`src/rtl/vq_pkg.sv`:
```
// Shared widths, the config/tag bundle that rides with each element, and the
// signed saturation helper used by the dequantize/quantize datapaths.
package vq_pkg;

  localparam int IN_W    = 8;
  localparam int SCALE_W = 16;
  localparam int SH_W    = 5;
  localparam int OUT_W   = 32;
  localparam int PROD_W  = IN_W + 1 + SCALE_W;

  typedef struct packed {
    logic [SCALE_W-1:0]     scale;
    logic signed [IN_W-1:0] zp;
    logic [SH_W-1:0]        shift;
    logic                   last;
  } vq_cfg_t;

  // Clamp a signed value to the range of a width-bit two's complement number.
  function automatic logic signed [63:0] sat_s(input logic signed [63:0] value,
                                               input int width);
    logic signed [63:0] hi;
    logic signed [63:0] lo;
    hi = (64'sd1 <<< (width - 1)) - 64'sd1;
    lo = -hi - 64'sd1;
    if (value > hi) return hi;
    if (value < lo) return lo;
    return value;
  endfunction

endpackage

```
`src/rtl/vq_round_sat.sv`:
```
// Round-half-up arithmetic right shift of a signed product, then saturation
// to the signed output width. Purely combinational.
module vq_round_sat #(
  parameter int P_W   = vq_pkg::PROD_W,
  parameter int SH_W  = vq_pkg::SH_W,
  parameter int OUT_W = vq_pkg::OUT_W
) (
  input  logic signed [P_W-1:0]   p_i,
  input  logic [SH_W-1:0]         shift_i,
  output logic signed [OUT_W-1:0] y_o
);
  import vq_pkg::*;

  logic signed [63:0] ext;
  logic signed [63:0] bias;
  logic signed [63:0] r;

  // 64 bits holds the product plus the largest rounding bias, so shifts past
  // the product width settle cleanly to 0 or -1.
  always_comb begin
    ext  = 64'(p_i);
    bias = '0;
    if (shift_i != '0) bias = 64'sd1 <<< (shift_i - SH_W'(1));
    r    = (ext + bias) >>> shift_i;
    y_o  = OUT_W'(sat_s(r, OUT_W));
  end

endmodule

```
`src/rtl/vq_dequant_vec.sv`:
```
// Streaming vector dequantizer: y = sat(((x - zp) * scale) rounded >>> shift),
// two-stage pipeline with per-vector config captured on the first element.
module vq_dequant_vec #(
  parameter int IN_W    = vq_pkg::IN_W,
  parameter int SCALE_W = vq_pkg::SCALE_W,
  parameter int SH_W    = vq_pkg::SH_W,
  parameter int OUT_W   = vq_pkg::OUT_W,
  parameter int VEC_LEN = 8
) (
  input  logic               clk_i,
  input  logic               rst_i,
  input  logic [SCALE_W-1:0] scale_i,
  input  logic [IN_W-1:0]    zero_point_i,
  input  logic [SH_W-1:0]    shift_i,
  input  logic               valid_i,
  output logic               ready_o,
  input  logic [IN_W-1:0]    din_i,
  output logic               valid_o,
  input  logic               ready_i,
  output logic [OUT_W-1:0]   dout_o,
  output logic               last_o,
  output logic               done_o,
  output logic               busy_o
);
  import vq_pkg::*;

  localparam int P_W   = IN_W + 1 + SCALE_W;
  localparam int CNT_W = (VEC_LEN > 1) ? $clog2(VEC_LEN) : 1;

  logic [CNT_W-1:0]        in_cnt;
  vq_cfg_t                 cfg_q;
  vq_cfg_t                 cfg_in;
  vq_cfg_t                 s1_cfg;
  logic signed [IN_W-1:0]  s1_x;
  logic                    s1_valid;
  logic                    s2_valid;
  logic                    s1_adv;
  logic                    accept;
  logic signed [IN_W:0]    diff;
  logic signed [P_W-1:0]   d_ext;
  logic signed [P_W-1:0]   s_ext;
  logic signed [P_W-1:0]   prod;
  logic signed [OUT_W-1:0] y;
  logic signed [OUT_W-1:0] dout_q;
  logic                    last_q;
  logic                    done_q;

  // Handshake: a transfer happens on a rising edge where valid and ready are
  // both high; a stage advances only when the stage below is empty or draining.
  assign s1_adv  = s1_valid && (!s2_valid || ready_i);
  assign ready_o = !rst_i && (!s1_valid || s1_adv);
  assign accept  = valid_i && ready_o;

  // Element 0 takes config from the ports; later elements reuse the latched copy.
  always_comb begin
    cfg_in = cfg_q;
    if (in_cnt == '0) begin
      cfg_in.scale = scale_i;
      cfg_in.zp    = zero_point_i;
      cfg_in.shift = shift_i;
    end
    cfg_in.last = (in_cnt == CNT_W'(VEC_LEN - 1));
  end

  always_comb begin
    diff  = {s1_x[IN_W-1], s1_x} - {s1_cfg.zp[IN_W-1], s1_cfg.zp};
    d_ext = P_W'(diff);
    s_ext = P_W'({1'b0, s1_cfg.scale});
    prod  = d_ext * s_ext;
  end

  vq_round_sat #(
    .P_W   (P_W),
    .SH_W  (SH_W),
    .OUT_W (OUT_W)
  ) u_round_sat (
    .p_i     (prod),
    .shift_i (s1_cfg.shift),
    .y_o     (y)
  );

  always_ff @(posedge clk_i) begin
    if (rst_i) begin
      in_cnt   <= '0;
      cfg_q    <= '0;
      s1_cfg   <= '0;
      s1_x     <= '0;
      s1_valid <= 1'b0;
      s2_valid <= 1'b0;
      dout_q   <= '0;
      last_q   <= 1'b0;
      done_q   <= 1'b0;
    end else begin
      done_q <= s2_valid && ready_i && last_q;
      if (accept) begin
        in_cnt <= cfg_in.last ? '0 : in_cnt + CNT_W'(1);
        if (in_cnt == '0) cfg_q <= cfg_in;
        s1_cfg <= cfg_in;
        s1_x   <= din_i;
      end
      if (accept) s1_valid <= 1'b1;
      else if (s1_adv) s1_valid <= 1'b0;
      if (s1_adv) begin
        s2_valid <= 1'b1;
        dout_q   <= y;
        last_q   <= s1_cfg.last;
      end else if (ready_i) begin
        s2_valid <= 1'b0;
      end
    end
  end

  assign valid_o = s2_valid;
  assign dout_o  = dout_q;
  assign last_o  = last_q;
  assign done_o  = done_q;
  assign busy_o  = (in_cnt != '0) || s1_valid || s2_valid;

endmodule

```
`config.mk`:
```
export PLATFORM = ihp-sg13g2
export DESIGN_NAME = vq_dequant_vec
export DESIGN_NICKNAME = d
export VERILOG_FILES = /design/src/rtl/vq_pkg.sv /design/src/rtl/vq_round_sat.sv /design/src/rtl/vq_dequant_vec.sv
export SDC_FILE = /design/constraint.sdc
export NUM_CORES = 1
export LEC_CHECK = 0
export ABC_AREA = 1
export BUFFER_PORTS_ARGS = -buffer_cell sg13g2_buf_2
export CAP_MARGIN = 40
export CORE_ASPECT_RATIO = 1.25
export CORE_UTILIZATION = 45
export CTS_CLUSTER_SIZE = 6
export DETAILED_ROUTE_END_ITERATION = 8
export SYNTH_ARGS = -nofsm -noshare
export SYNTH_HDL_FRONTEND = slang
export SYNTH_HIERARCHICAL = 1
export SYNTH_SLANG_ARGS = --single-unit
```
`constraint.sdc`:
```
create_clock -name clk_i -period 4.4 [get_ports clk_i]
set_input_delay 0.66 -clock clk_i [delete_from_list [all_inputs] [get_ports clk_i]]
set_output_delay 0.66 -clock clk_i [all_outputs]
set_load 0.03 [all_outputs]
```
==> Word-level counts from Yosys, hierarchy flattened <==
Index checks and enable logic that the tools add are counted.
{ "totals": {"regBits": 106, "out_inout_bits": 37} }
{ "classes": {"n_addsub": 4, "n_mul": 1, "order_cmp": 2, "eq_ne": 1, "n_shift": 2, "n_mux": 14, "n_reduce_logical": 18} }
{ "ops": {"columns": ["op", "n"], "rows": [
  ["two-way mux 32 bit", 4],
  ["adder 25 x 64 -> 64 bit", 1],
  ["greater-than comparator 64 x 32 -> 1 bit (second input constant)", 1],
  ["< comparator 64 x 32 -> 1 bit (second input constant)", 1],
  ["two-way mux 64 bit", 1],
  ["<<< shifter 2 x 5 -> 64 bit (first input constant)", 1],
  [">>> shifter 64 x 5 -> 64 bit", 1],
  ["two-way mux 29 bit", 1],
  ["multiplier 9 x 17 -> 25 bit", 1],
  ["subtractor 8 x 8 -> 9 bit", 1],
  ["two-way mux 1 bit", 7],
  ["logical AND 1 bit", 5],
  ["nonzero test 5 bit", 1],
  ["subtractor 5 x 1 -> 5 bit (second input constant)", 1],
  ["logical OR 1 bit", 4],
  ["nonzero test 2 bit", 2],
  ["adder 3 x 1 -> 3 bit (second input constant)", 1],
  ["== test 3 bit (second input constant)", 1],
  ["zero test 1 bit", 3],
  ["zero test 3 bit", 1],
  ["two-way mux 3 bit", 1],
  ["nonzero test 3 bit", 1],
  ["AND reduction 2 bit", 1]
]} }

==> Logic depth before layout (Yosys ltp) <==
Gate-level depths: netlist (run 1).
{ "depth": {"depth_word": 10, "depth_mapped": 66, "mapped_depth_nobuf": 66} }

==> Hierarchy <==
The synthesis (run 1) kept the hierarchy.
{ "modules_own_cells": {"columns": ["module", "n_inst", "cells_each", "area_per_inst_um2"], "rows": [
  ["vq_dequant_vec", 1, 1353, 16978.8],
  ["vq_round_sat", 1, 585, 5221.7]
]} }

==> Worst setup path before layout (run 1) <==
No wires, ideal clock.
{ "synth_path": {"kind": "register -> register", "from": "register s1_cfg[6] in the netlist's numbering", "to": "register dout_q[23] (netlist: dout_o[23])", "t_arrival_ps": 4549, "required_ps": 4276, "setup_slack_ps": -274, "path_stages_with_launch": 58, "cell_sequence": "dfrbpq_1 -> inv_2 -> nor2_2 -> o21ai_1 -> nand2_2 -> nand2_2 -> nand2_2 -> nand2_2 -> nand2_2 -> nand2_2 -> nand2_2 -> nand2_2 -> nand2_2 -> nand3_1 -> nand2_2 -> buf_8 -> nand2_2 -> xor2_1 -> [... 22 more ...] -> inv_1 -> nor2_1 -> o21ai_1 -> nand2b_1 -> nand3_1 -> nor4_1 -> nand2_1 -> o21ai_1 -> nand2_1 -> o21ai_1 -> nand2_1 -> nand3_1 -> nand2_2 -> nand2_2 -> nand2_2 -> nand2_2 -> o21ai_1 -> a21oi_1"} }
{ "synth_between": {"elab_chain_cells": 9, "elab_cells_between_ends": 12, "classes_between": "add/sub: 2; mul: 1; order compare: 2; shift: 1; mux: 6"} }
{ "synth_lines": {"columns": ["element", "line_no", "text"], "rows": [
  ["start: declaration", "vq_dequant_vec.sv:33", "vq_cfg_t s1_cfg;"],
  ["start signal: assignment", "vq_dequant_vec.sv:98", "s1_cfg <= cfg_in;"],
  ["subtractor 8 x 8 -> 9 bit (*)", "vq_dequant_vec.sv:66", "diff = {s1_x[IN_W-1], s1_x} - {s1_cfg.zp[IN_W-1], s1_cfg.zp};"],
  ["multiplier 9 x 17 -> 25 bit (*)", "vq_dequant_vec.sv:69", "prod = d_ext * s_ext;"],
  ["net prod[22]", "vq_dequant_vec.sv:42", "logic signed [P_W-1:0] prod;"],
  ["adder 25 x 64 -> 64 bit (*)", "vq_round_sat.sv:24", "r = (ext + bias) >>> shift_i;"],
  [">>> shifter 64 x 5 -> 64 bit (*)", "vq_round_sat.sv:24", null],
  ["< comparator 64 x 32 -> 1 bit", "vq_pkg.sv:26", "if (value < lo) return lo;"],
  ["two-way mux 1 bit (2 in a row)", "vq_pkg.sv:26", null],
  ["two-way mux 32 bit", "vq_pkg.sv:27", "return value;"],
  ["two-way mux 32 bit (*)", "vq_pkg.sv:26", null],
  ["net y[23]", "vq_dequant_vec.sv:43", "logic signed [OUT_W-1:0] y;"],
  ["end signal: assignment", "vq_dequant_vec.sv:105", "dout_q <= y;"],
  ["end: declaration", "vq_dequant_vec.sv:44", "logic signed [OUT_W-1:0] dout_q;"]
]} }
The timed path passes the listed nets; every way through them passes the cells marked *. The select of a mux whose other input is x is not followed.
A chain may end at the register's enable or synchronous reset.

==> Worst setup path after layout (run 1) <==
{ "layout_path": {"from": "register s1_cfg[7] in the netlist's numbering", "to": "register dout_q[23] (netlist: dout_o[23])"} }
The elaborated chain is that of the path after synthesis.

==> flow_metrics.env, run 1 <==
export IMPL_start_kind="register"
export IMPL_ir_worst_vdd_uv=12700
export IMPL_cpMostUsedCell="nand2_2"
export IMPL_ys_seq_elements=106
export IMPL_worstHoldPathType="register to register"
export IMPL_finalWorstSetupSlack_ns=-0.889
export IMPL_synth_cell_type_count=37
export IMPL_synth_seq_area_share_pct=23.4
export IMPL_r2r_slack_ns=-0.89
export IMPL_vias=14200
export IMPL_clk_root_buffer_cell="buf_8"
export IMPL_synthCells=1938
export IMPL_mostFrequentLayoutCells="buf_1 (684), nand2_1 (219), inv_1 (211), nor2_1 (194), a21oi_1 (168)"
export IMPL_crit_type="register to register"
export IMPL_die_w_um=234
export IMPL_fmax_ghz=0.189
export IMPL_finalSetupViolations=32
export IMPL_fp_coreArea_um2=48700
export IMPL_die_area_um2=66200
export IMPL_routedWlPerCell_um=17.3
export IMPL_drv_cap=0
export IMPL_synth_area_per_cell_um2=11.5
export IMPL_endpoint_kind="register"
export IMPL_final_common_cell="buf_1"
export IMPL_nets=2790
export IMPL_drive_gt1_share_pct=12.3
export IMPL_ys_warn_count=4
export IMPL_wl_mm=47.8
export IMPL_die_y_um=283
export IMPL_gp_congestion=0.501
export IMPL_tns_ns=-22.26
export IMPL_synth_compound_area_share_pct=17.0
export IMPL_stdcell_area_um2=29300
export IMPL_synth_comb_area_leader="simple AND/OR/NAND/NOR gates"
export IMPL_drv_fanout=1
export IMPL_diodes=0
export IMPL_rows=65
export IMPL_min_to="dout_o[4]"
export IMPL_grt_pass1_vias=13400
export IMPL_wl_metal4_mm=3.05
export IMPL_clkTransAtPathRegs_ns=0.03
export IMPL_critPathSlowestCell="xor2_1"
export IMPL_fin_crit_sh_pct=120
export IMPL_cp_max_fo=5
export IMPL_pin_count=78
export IMPL_dpl_cell_count=2642
export IMPL_port_buffers=77
export IMPL_post_place_ws_ns=-0.744
export IMPL_insertion_delay_ns=0.30
export IMPL_ant_nets=0
export IMPL_synthSimpleGateAreaFrac_pct=32.2
export IMPL_crit_path_max_incr_delay_ns=0.20
export IMPL_final_cell_count_no_fill=2762
export IMPL_clock_path_buffers=2
export IMPL_route_metal3_wl_mm=17.2
export IMPL_dpl_cell_area_um2=27400
export IMPL_rsz0062_at_grt="true"
export IMPL_antenna_found_initial=0
export IMPL_reg2reg_from="s1_cfg[7]"
export IMPL_syn2layout_area_growth_pct=32.2
export IMPL_hold_viol_final=0
export IMPL_overflow=0
export IMPL_r2r_end="dout_o[23]"
export IMPL_tightest_slew_ns=0.325
export IMPL_hold_worst_slack_ns=0.283
export IMPL_grt_max_degree=17
export IMPL_cts_buffers=17
export IMPL_status="finished, violations left"
export IMPL_r2r_cells=61
export IMPL_vias_per_cell=5.14
export IMPL_grt_usage_pct=9.41
export IMPL_tap_cells=0
export IMPL_cts_sinks=106
export IMPL_cp_top_family="simple AND/OR/NAND/NOR gates"
export IMPL_dp_hpwl_mm=39.7
export IMPL_final_setup_skew_ns=0.00529
export IMPL_cts_tree="built"
export IMPL_wl_metal2_mm=27.6
export IMPL_syn_area_um2=22200
export IMPL_critPathRequiredTime_ns=4.57
export IMPL_power_density_nw_per_um2=277
export IMPL_num_fill_cells=2832
export IMPL_failed_checks="fanout limit, setup timing"
export IMPL_drc=0
export IMPL_cp_arrival_ns=5.46
export IMPL_min_path_cells=2
export IMPL_detail_route_iter0_violations=688
export IMPL_leakage_uw=1.34
export IMPL_dr_pass1_iters=4
export IMPL_cts_hold_buf=0
export IMPL_period_needed_ns=5.29
export IMPL_hold_path_startpoint="dout_o[4]"
export IMPL_synth_mux_area_share_pct=0.736
export IMPL_slew_viol_final=0
export IMPL_grt_pass1_wl_mm=77.2
export IMPL_critPathBufInv=4
export IMPL_synth_xor_area_share_pct=17.7
export IMPL_start_util_pct=45.6
export IMPL_htreeDepth=4
export IMPL_slew_headroom_pct=87.0
==> report_power, final <==
group / internal [uW] / switching [uW]
combinational: 2680 / 3180
clock: 572 / 301
sequential: 1390 / 27.7
==> cell families after synthesis <==
family                    count (synthesis)
AOI/OAI and AO/OA                       384
xor gates and xnor gates                270
buffers and inverters                   308
DFF                                     106
muxes                                     9
other                                     1
and+or+nand+nor                         860
==> through the flow <==
stage               util, %  total power, uW
floorplan                 -             4990
CTS                    59.6             7910
global route           60.2             8880
finish                 60.2             8140
detailed placement     56.2             6660
global placement       56.2             6540
==> cell usage after synthesis, drive strengths merged <==
cell type  instances  area (um^2)
xnor2            133         1930
nand3             96          871
a221oi            30          435
and2              37          337
buf               83          753
nand2            352         2870
xor2             137         1990
nor2b             49          448
inv              225         1250
nor4               8         87.1
nor3              19          180
and3               1         12.7
nand2b            61          559
a22oi             12          130
a21oi            183         1680
tiehi              1         7.26
a21o              25          318
nor2             231         1710
or2                3         29.0
dfrbpq           106         5190
mux2               9          163
nand4              3         32.7
o21ai            134         1220
==> routing by layer <==
layer   global-route usage (%)  vias up  share of wire (%)
Metal3                    12.7      390                 36
Metal5                       0        -                  0
Metal4                   0.724        0                6.4
Metal1                       -     7792                  -
Metal2                    25.6     6003                 58
==> tightest hold or removal path, cell delays in order (launching register included) <==
cell and delay [ns]:
dfrbpq_1 0.17, inv_1 0.03, a21oi_1 0.04
==> state kept, by name, summed over array words and instances, names as in the netlist <==
register / cells
valid_o: 1
cfg_q: 29
s1_valid: 1
dout_o: 32
in_cnt: 3
s1_cfg: 30
done_o: 1
last_o: 1
s1_x: 8
==> cell type report <==
class | instances | area, um^2 | area share (%)
sequential | 106 | 5200 | 17.7
inverter | 225 | 1270 | 4.33
clock buffer | 26 | 815 | 2.78
multi-input combinational | 1523 | 15400 | 52.5
tie | 106 | 769 | 2.62
clock inverter | 6 | 32.7 | 0.111
timing repair buffer | 770 | 5840 | 19.9
==> timing repair <==
item,4_1_cts,5_1_grt
endpoints found under the setup margin,32,32
gates resized for setup,73,43
setup buffers,67,25
pin swaps,72,91
==> worst max-delay path by stage <==
stage | slack, ns | to | depth (start not counted) | from
after floorplan | -0.21 | dout_o[7] | 61 | s1_cfg[6]
after global placement | -0.53 | dout_o[15] | 55 | s1_cfg[7]
after detailed placement | -0.74 | dout_o[23] | 59 | s1_cfg[7]
after CTS | -0.67 | dout_o[23] | 61 | s1_cfg[7]
after global routing | -1.37 | dout_o[23] | 61 | s1_cfg[7]
final | -0.89 | dout_o[23] | 61 | s1_cfg[7]
Power figures use the tool's default switching activity.
==> run 2: changes to the inputs <==
- CORE_MARGIN: default -> 24
==> flow_metrics.env, run 2 (synthesis results as in run 1) <==
export IMPL_r2r_end="dout_o[15]"
export IMPL_num_fill_cells=2867
export IMPL_ir_worst_vdd_uv=20200
export IMPL_cts_tree="built"
export IMPL_largest_reg_flops=32
export IMPL_die_w_um=247
export IMPL_grt_max_degree=17
export IMPL_slew_headroom_pct=86.5
export IMPL_worstHoldPathType="register to register"
export IMPL_dpl_cell_count=2640
export IMPL_final_cell_count_no_fill=2759
export IMPL_fp_coreArea_um2=48700
export IMPL_cp_top_family="simple AND/OR/NAND/NOR gates"
export IMPL_status="finished, violations left"
export IMPL_routedWlPerCell_um=17.7
export IMPL_crit_type="register to register"
export IMPL_min_path_cells=2
export IMPL_period_needed_ns=5.26
export IMPL_htreeDepth=4
export IMPL_hold_viol_final=0
export IMPL_drv_fanout=1
export IMPL_start_kind="register"
export IMPL_vias_per_cell=5.18
export IMPL_power_density_nw_per_um2=275
export IMPL_diodes=0
export IMPL_syn2layout_area_growth_pct=31.5
export IMPL_insertion_delay_ns=0.30
export IMPL_wl_mm=48.9
export IMPL_drc=0
export IMPL_cpMostUsedCell="nand2_2"
export IMPL_overflow=0
export IMPL_r2r_slack_ns=-0.86
export IMPL_crit_path_max_incr_delay_ns=0.19
export IMPL_drive_gt1_share_pct=11.3
export IMPL_dr_pass1_iters=5
export IMPL_fin_crit_sh_pct=119
export IMPL_final_common_cell="buf_1"
export IMPL_critPathRequiredTime_ns=4.58
export IMPL_hold_path_startpoint="dout_o[3]"
export IMPL_fmax_ghz=0.190
export IMPL_detail_route_iter0_violations=814
export IMPL_antenna_found_initial=0
export IMPL_nets=2787
export IMPL_min_to="dout_o[3]"
export IMPL_clock_path_buffers=2
export IMPL_grt_usage_pct=8.69
export IMPL_postLayoutCoreUtil_pct=59.9
export IMPL_mostFrequentLayoutCells="buf_1 (674), nand2_1 (232), inv_1 (216), nor2_1 (203), a21oi_1 (171)"
export IMPL_port_buffers=77
export IMPL_reg2reg_from="s1_cfg[6]"
export IMPL_dp_hpwl_mm=40.1
export IMPL_vias=14300
export IMPL_pin_count=78
export IMPL_finalSetupViolations=32
export IMPL_cts_sinks=106
export IMPL_grt_pass1_wl_mm=79.2
export IMPL_rows=65
export IMPL_cp_arrival_ns=5.43
export IMPL_drv_cap=0
export IMPL_gp_congestion=0.511
export IMPL_final_setup_skew_ns=0.00568
export IMPL_ant_nets=0
export IMPL_finalWorstSetupSlack_ns=-0.855
export IMPL_r2r_cells=55
export IMPL_critPathSlowestCell="xor2_1"
export IMPL_start_util_pct=45.6
export IMPL_cts_buffers=17
export IMPL_rsz0062_at_grt="true"
export IMPL_critPathBufInv=14
export IMPL_failed_checks="fanout limit, setup timing"
export IMPL_clkTransAtPathRegs_ns=0.03
export IMPL_tap_cells=0
export IMPL_die_y_um=296
export IMPL_tightest_slew_ns=0.337
export IMPL_slew_viol_final=0
export IMPL_cp_max_fo=7
export IMPL_leakage_uw=1.34
export IMPL_endpoint_kind="register"
export IMPL_clk_root_buffer_cell="buf_8"
export IMPL_grt_pass1_vias=13700
export IMPL_die_area_um2=73100
-- run 2: changes by cell type in the layout (fill, tap and decap cells not counted), moves of 4 or more --
cell      previous run  this run
nand2_1            219       232
nand2_2            133       120
buf_1              684       674
nor2_1             194       203
nor2_2              37        28
nand2b_1            53        59
nand2b_2             8         2
buf_2               89        94
inv_1              211       216
inv_2               19        14
buf_4                1         5
-- run 2: per-layer routing --
layer	wire length (um)	vias to the layer above	track usage [%]
Metal2	27700	6059	23.8
Metal3	17700	445	11.6
Metal1	-	7790	-
Metal5	0	-	0
Metal4	3490	0	0.714
-- run 2: area by class of cell --
class	count	area (um^2)	area share [%]
inverter	225	1260	4.32
timing repair buffer	767	5820	19.9
sequential	106	5200	17.8
multi-input combinational	1523	15300	52.4
clock inverter	6	32.7	0.112
clock buffer	26	815	2.79
tie	106	769	2.63
-- run 2: power by group --
| group | switching [uW] | internal [uW] |
|---|---|---|
| logic | 3080 | 2640 |
| registers | 27.3 | 1390 |
| clock network | 315 | 572 |
-- run 2: what timing repair did --
action,4_1_cts,5_1_grt
pin swaps,53,52
setup buffers,60,27
hold buffers,0,0
endpoints found under the setup margin,32,32
resized for setup,53,26
-- run 2: worst reg2reg max path, delay by kind of cell, from the launching register on --
family | cells | stage delay (ns)
DFF | 1 | 0.18
AOI/OAI and AO/OA | 7 | 0.74
buffers and inverters | 14 | 1.04
xor gates and xnor gates | 8 | 1.23
and+or+nand+nor | 26 | 1.96
-- run 2: through the flow --
stage / cell area, um^2 / hold slack (ns) / setup TNS, ns / power [uW] / setup WS (ns)
2_1_floorplan: 23000 / 0.270 / -3.40 / 4990 / -0.207
3_3_place_gp: 27400 / 0.276 / -13.76 / 6540 / -0.544
3_5_place_dp: 27400 / 0.277 / -19.64 / 6650 / -0.743
4_1_cts: 28900 / 0.287 / -17.66 / 7850 / -0.687
5_1_grt: 29200 / 0.304 / -38.89 / 8750 / -1.37
6_report: 29200 / 0.285 / -23.07 / 8030 / -0.855
-- run 2: worst max path at each step --
stage                   start  cells after the start          to  slack, ns
finish              s1_cfg[6]                     55  dout_o[15]      -0.86
global route        s1_cfg[7]                     58  dout_o[12]      -1.37
CTS                 s1_cfg[6]                     54  dout_o[15]      -0.69
detailed placement    s1_x[1]                     57  dout_o[22]      -0.74
global placement    s1_cfg[7]                     57  dout_o[15]      -0.54
floorplan           s1_cfg[6]                     61   dout_o[7]      -0.21
==> run 3: changes to the inputs <==
--- a/config.mk
+++ b/config.mk
@@ -15,2 +15,3 @@
 export DETAILED_ROUTE_END_ITERATION = 8
+export REMOVE_ABC_BUFFERS = 1
 export SYNTH_ARGS = -nofsm -noshare
==> constraint.sdc (replaced) <==
create_clock -name clk_i -period 4.4 [get_ports clk_i]
set_input_delay 0.22 -clock clk_i [delete_from_list [all_inputs] [get_ports clk_i]]
set_output_delay 0.22 -clock clk_i [all_outputs]
set_load 0.03 [all_outputs]
==> flow_metrics.env, run 3 (synthesis results as in run 1) <==
export IMPL_reg2reg_from="s1_cfg[7]"
export IMPL_period_needed_ns=5.24
export IMPL_grt_max_degree=17
export IMPL_wl_mm=49.3
export IMPL_cp_max_fo=8
export IMPL_antenna_found_initial=0
export IMPL_clock_path_buffers=2
export IMPL_wl_metal2_mm=28.3
export IMPL_leakage_uw=1.34
export IMPL_port_buffers=77
export IMPL_min_path_cells=3
export IMPL_grt_pass1_wl_mm=79.9
export IMPL_critPathRequiredTime_ns=4.59
export IMPL_crit_type="register to register"
export IMPL_fin_crit_sh_pct=119
export IMPL_gp_congestion=0.495
export IMPL_slew_viol_final=0
export IMPL_hold_viol_final=0
export IMPL_route_metal3_wl_mm=17.0
export IMPL_final_cell_count_no_fill=2769
export IMPL_mostFrequentLayoutCells="buf_1 (685), nand2_1 (250), inv_1 (222), nor2_1 (215), a21oi_1 (169)"
export IMPL_routedWlPerCell_um=17.8
export IMPL_crit_path_max_incr_delay_ns=0.18
export IMPL_post_place_ws_ns=-0.825
export IMPL_clkTransAtPathRegs_ns=0.03
export IMPL_drv_fanout=1
export IMPL_die_area_um2=73100
export IMPL_start_util_pct=45.6
export IMPL_finalSetupViolations=32
export IMPL_status="finished, violations left"
export IMPL_fp_coreArea_um2=48700
export IMPL_cts_tree="built"
export IMPL_tightest_slew_ns=0.411
export IMPL_hold_path_startpoint="ready_i"
export IMPL_grt_usage_pct=8.86
export IMPL_start_kind="register"
export IMPL_syn2layout_area_growth_pct=31.5
export IMPL_cpMostUsedCell="nand2_2"
export IMPL_overflow=0
export IMPL_endpoint_kind="register"
export IMPL_hold_worst_slack_ns=0.0782
export IMPL_cp_arrival_ns=5.44
export IMPL_drc=0
export IMPL_nets=2806
export IMPL_insertion_delay_ns=0.31
export IMPL_clk_root_buffer_cell="buf_8"
export IMPL_grt_pass1_vias=13400
export IMPL_postLayoutCoreUtil_pct=59.9
export IMPL_tap_cells=0
export IMPL_final_setup_skew_ns=0.0270
export IMPL_pin_count=78
export IMPL_slew_headroom_pct=83.6
export IMPL_r2r_slack_ns=-0.84
export IMPL_r2r_cells=62
export IMPL_diodes=0
export IMPL_dpl_cell_count=2686
export IMPL_final_common_cell="buf_1"
export IMPL_die_w_um=247
export IMPL_vias=14400
export IMPL_largest_reg_flops=32
export IMPL_critPathSlowestCell="dfrbpq_1"
export IMPL_rsz0062_at_grt="true"
export IMPL_wl_metal4_mm=4.01
export IMPL_htreeDepth=4
export IMPL_finalWorstSetupSlack_ns=-0.845
export IMPL_worstHoldPathType="input port to register"
export IMPL_r2r_end="dout_o[16]"
export IMPL_min_to="done_o"
export IMPL_detail_route_iter0_violations=850
export IMPL_failed_checks="fanout limit, setup timing"
export IMPL_drive_gt1_share_pct=9.79
export IMPL_fmax_ghz=0.191
export IMPL_vias_per_cell=5.20
export IMPL_cts_sinks=106
export IMPL_ir_worst_vdd_uv=13000
export IMPL_power_density_nw_per_um2=271
export IMPL_rows=65
export IMPL_dp_hpwl_mm=41.8
export IMPL_dr_pass1_iters=5
export IMPL_ant_nets=0
export IMPL_die_y_um=296
export IMPL_cts_buffers=17
export IMPL_drv_cap=0
[run 3: timing repair]
action                     in CTS  in global routing
pin swaps                      64                 30
resized for setup              30                 18
setup buffers                  46                 16
hold endpoints to repair        0                  0
hold buffers                    0                  0
setup endpoints to repair      32                 32
[run 3: report_power, final]
group | total (uW) | switching [uW] | internal [uW]
Clock | 845 | 295 | 549
Combinational | 5650 | 3020 | 2630
Sequential | 1410 | 28.3 | 1390
Total | 7910 | 3350 | 4560
[run 3: layout make-up]
class	count	area [um^2]
inverter	225	1250
clock buffer	17	749
fill	2901	19500
tie	106	769
multi-input combinational	1523	15200
timing repair buffer	786	6020
sequential	106	5200
clock inverter	6	32.7
[run 3: metal layers]
metal / up-vias / GRT usage (%) / part of all wire (%)
Metal2: 6033 / 24.9 / 57
Metal1: 7833 / - / -
Metal4: 6 / 0.708 / 8.1
Metal5: - / 0 / 0.099
Metal3: 525 / 11.4 / 34
[run 3: critical path: cells and delay by family (launching register included)]
family | cells | cell delay, ns
DFF | 1 | 0.18
AOI/OAI and AO/OA | 5 | 0.37
xor gates and xnor gates | 11 | 1.60
and+or+nand+nor | 36 | 2.32
buffers and inverters | 10 | 0.65
[run 3: how the worst max path moves through the flow]
stage | start | endpoint | slack (ns) | depth (start not counted)
detailed placement | s1_x[1] | dout_o[1] | -0.83 | 58
global placement | s1_cfg[6] | dout_o[10] | -0.68 | 58
floorplan | s1_cfg[6] | dout_o[23] | -0.47 | 60
finish | s1_cfg[7] | dout_o[16] | -0.84 | 62
CTS | s1_cfg[7] | dout_o[1] | -0.76 | 57
global route | s1_cfg[7] | dout_o[2] | -1.39 | 58
[run 3: stage by stage]
step           TNS (ns)  power, uW  area, um^2
3_5_place_dp     -23.20       6720       27800
3_3_place_gp     -18.29       6600       27800
6_report         -23.22       7910       29200
4_1_cts          -21.33       7820       29000
2_1_floorplan     -9.20       4910       22200
5_1_grt          -39.92       8640       29200
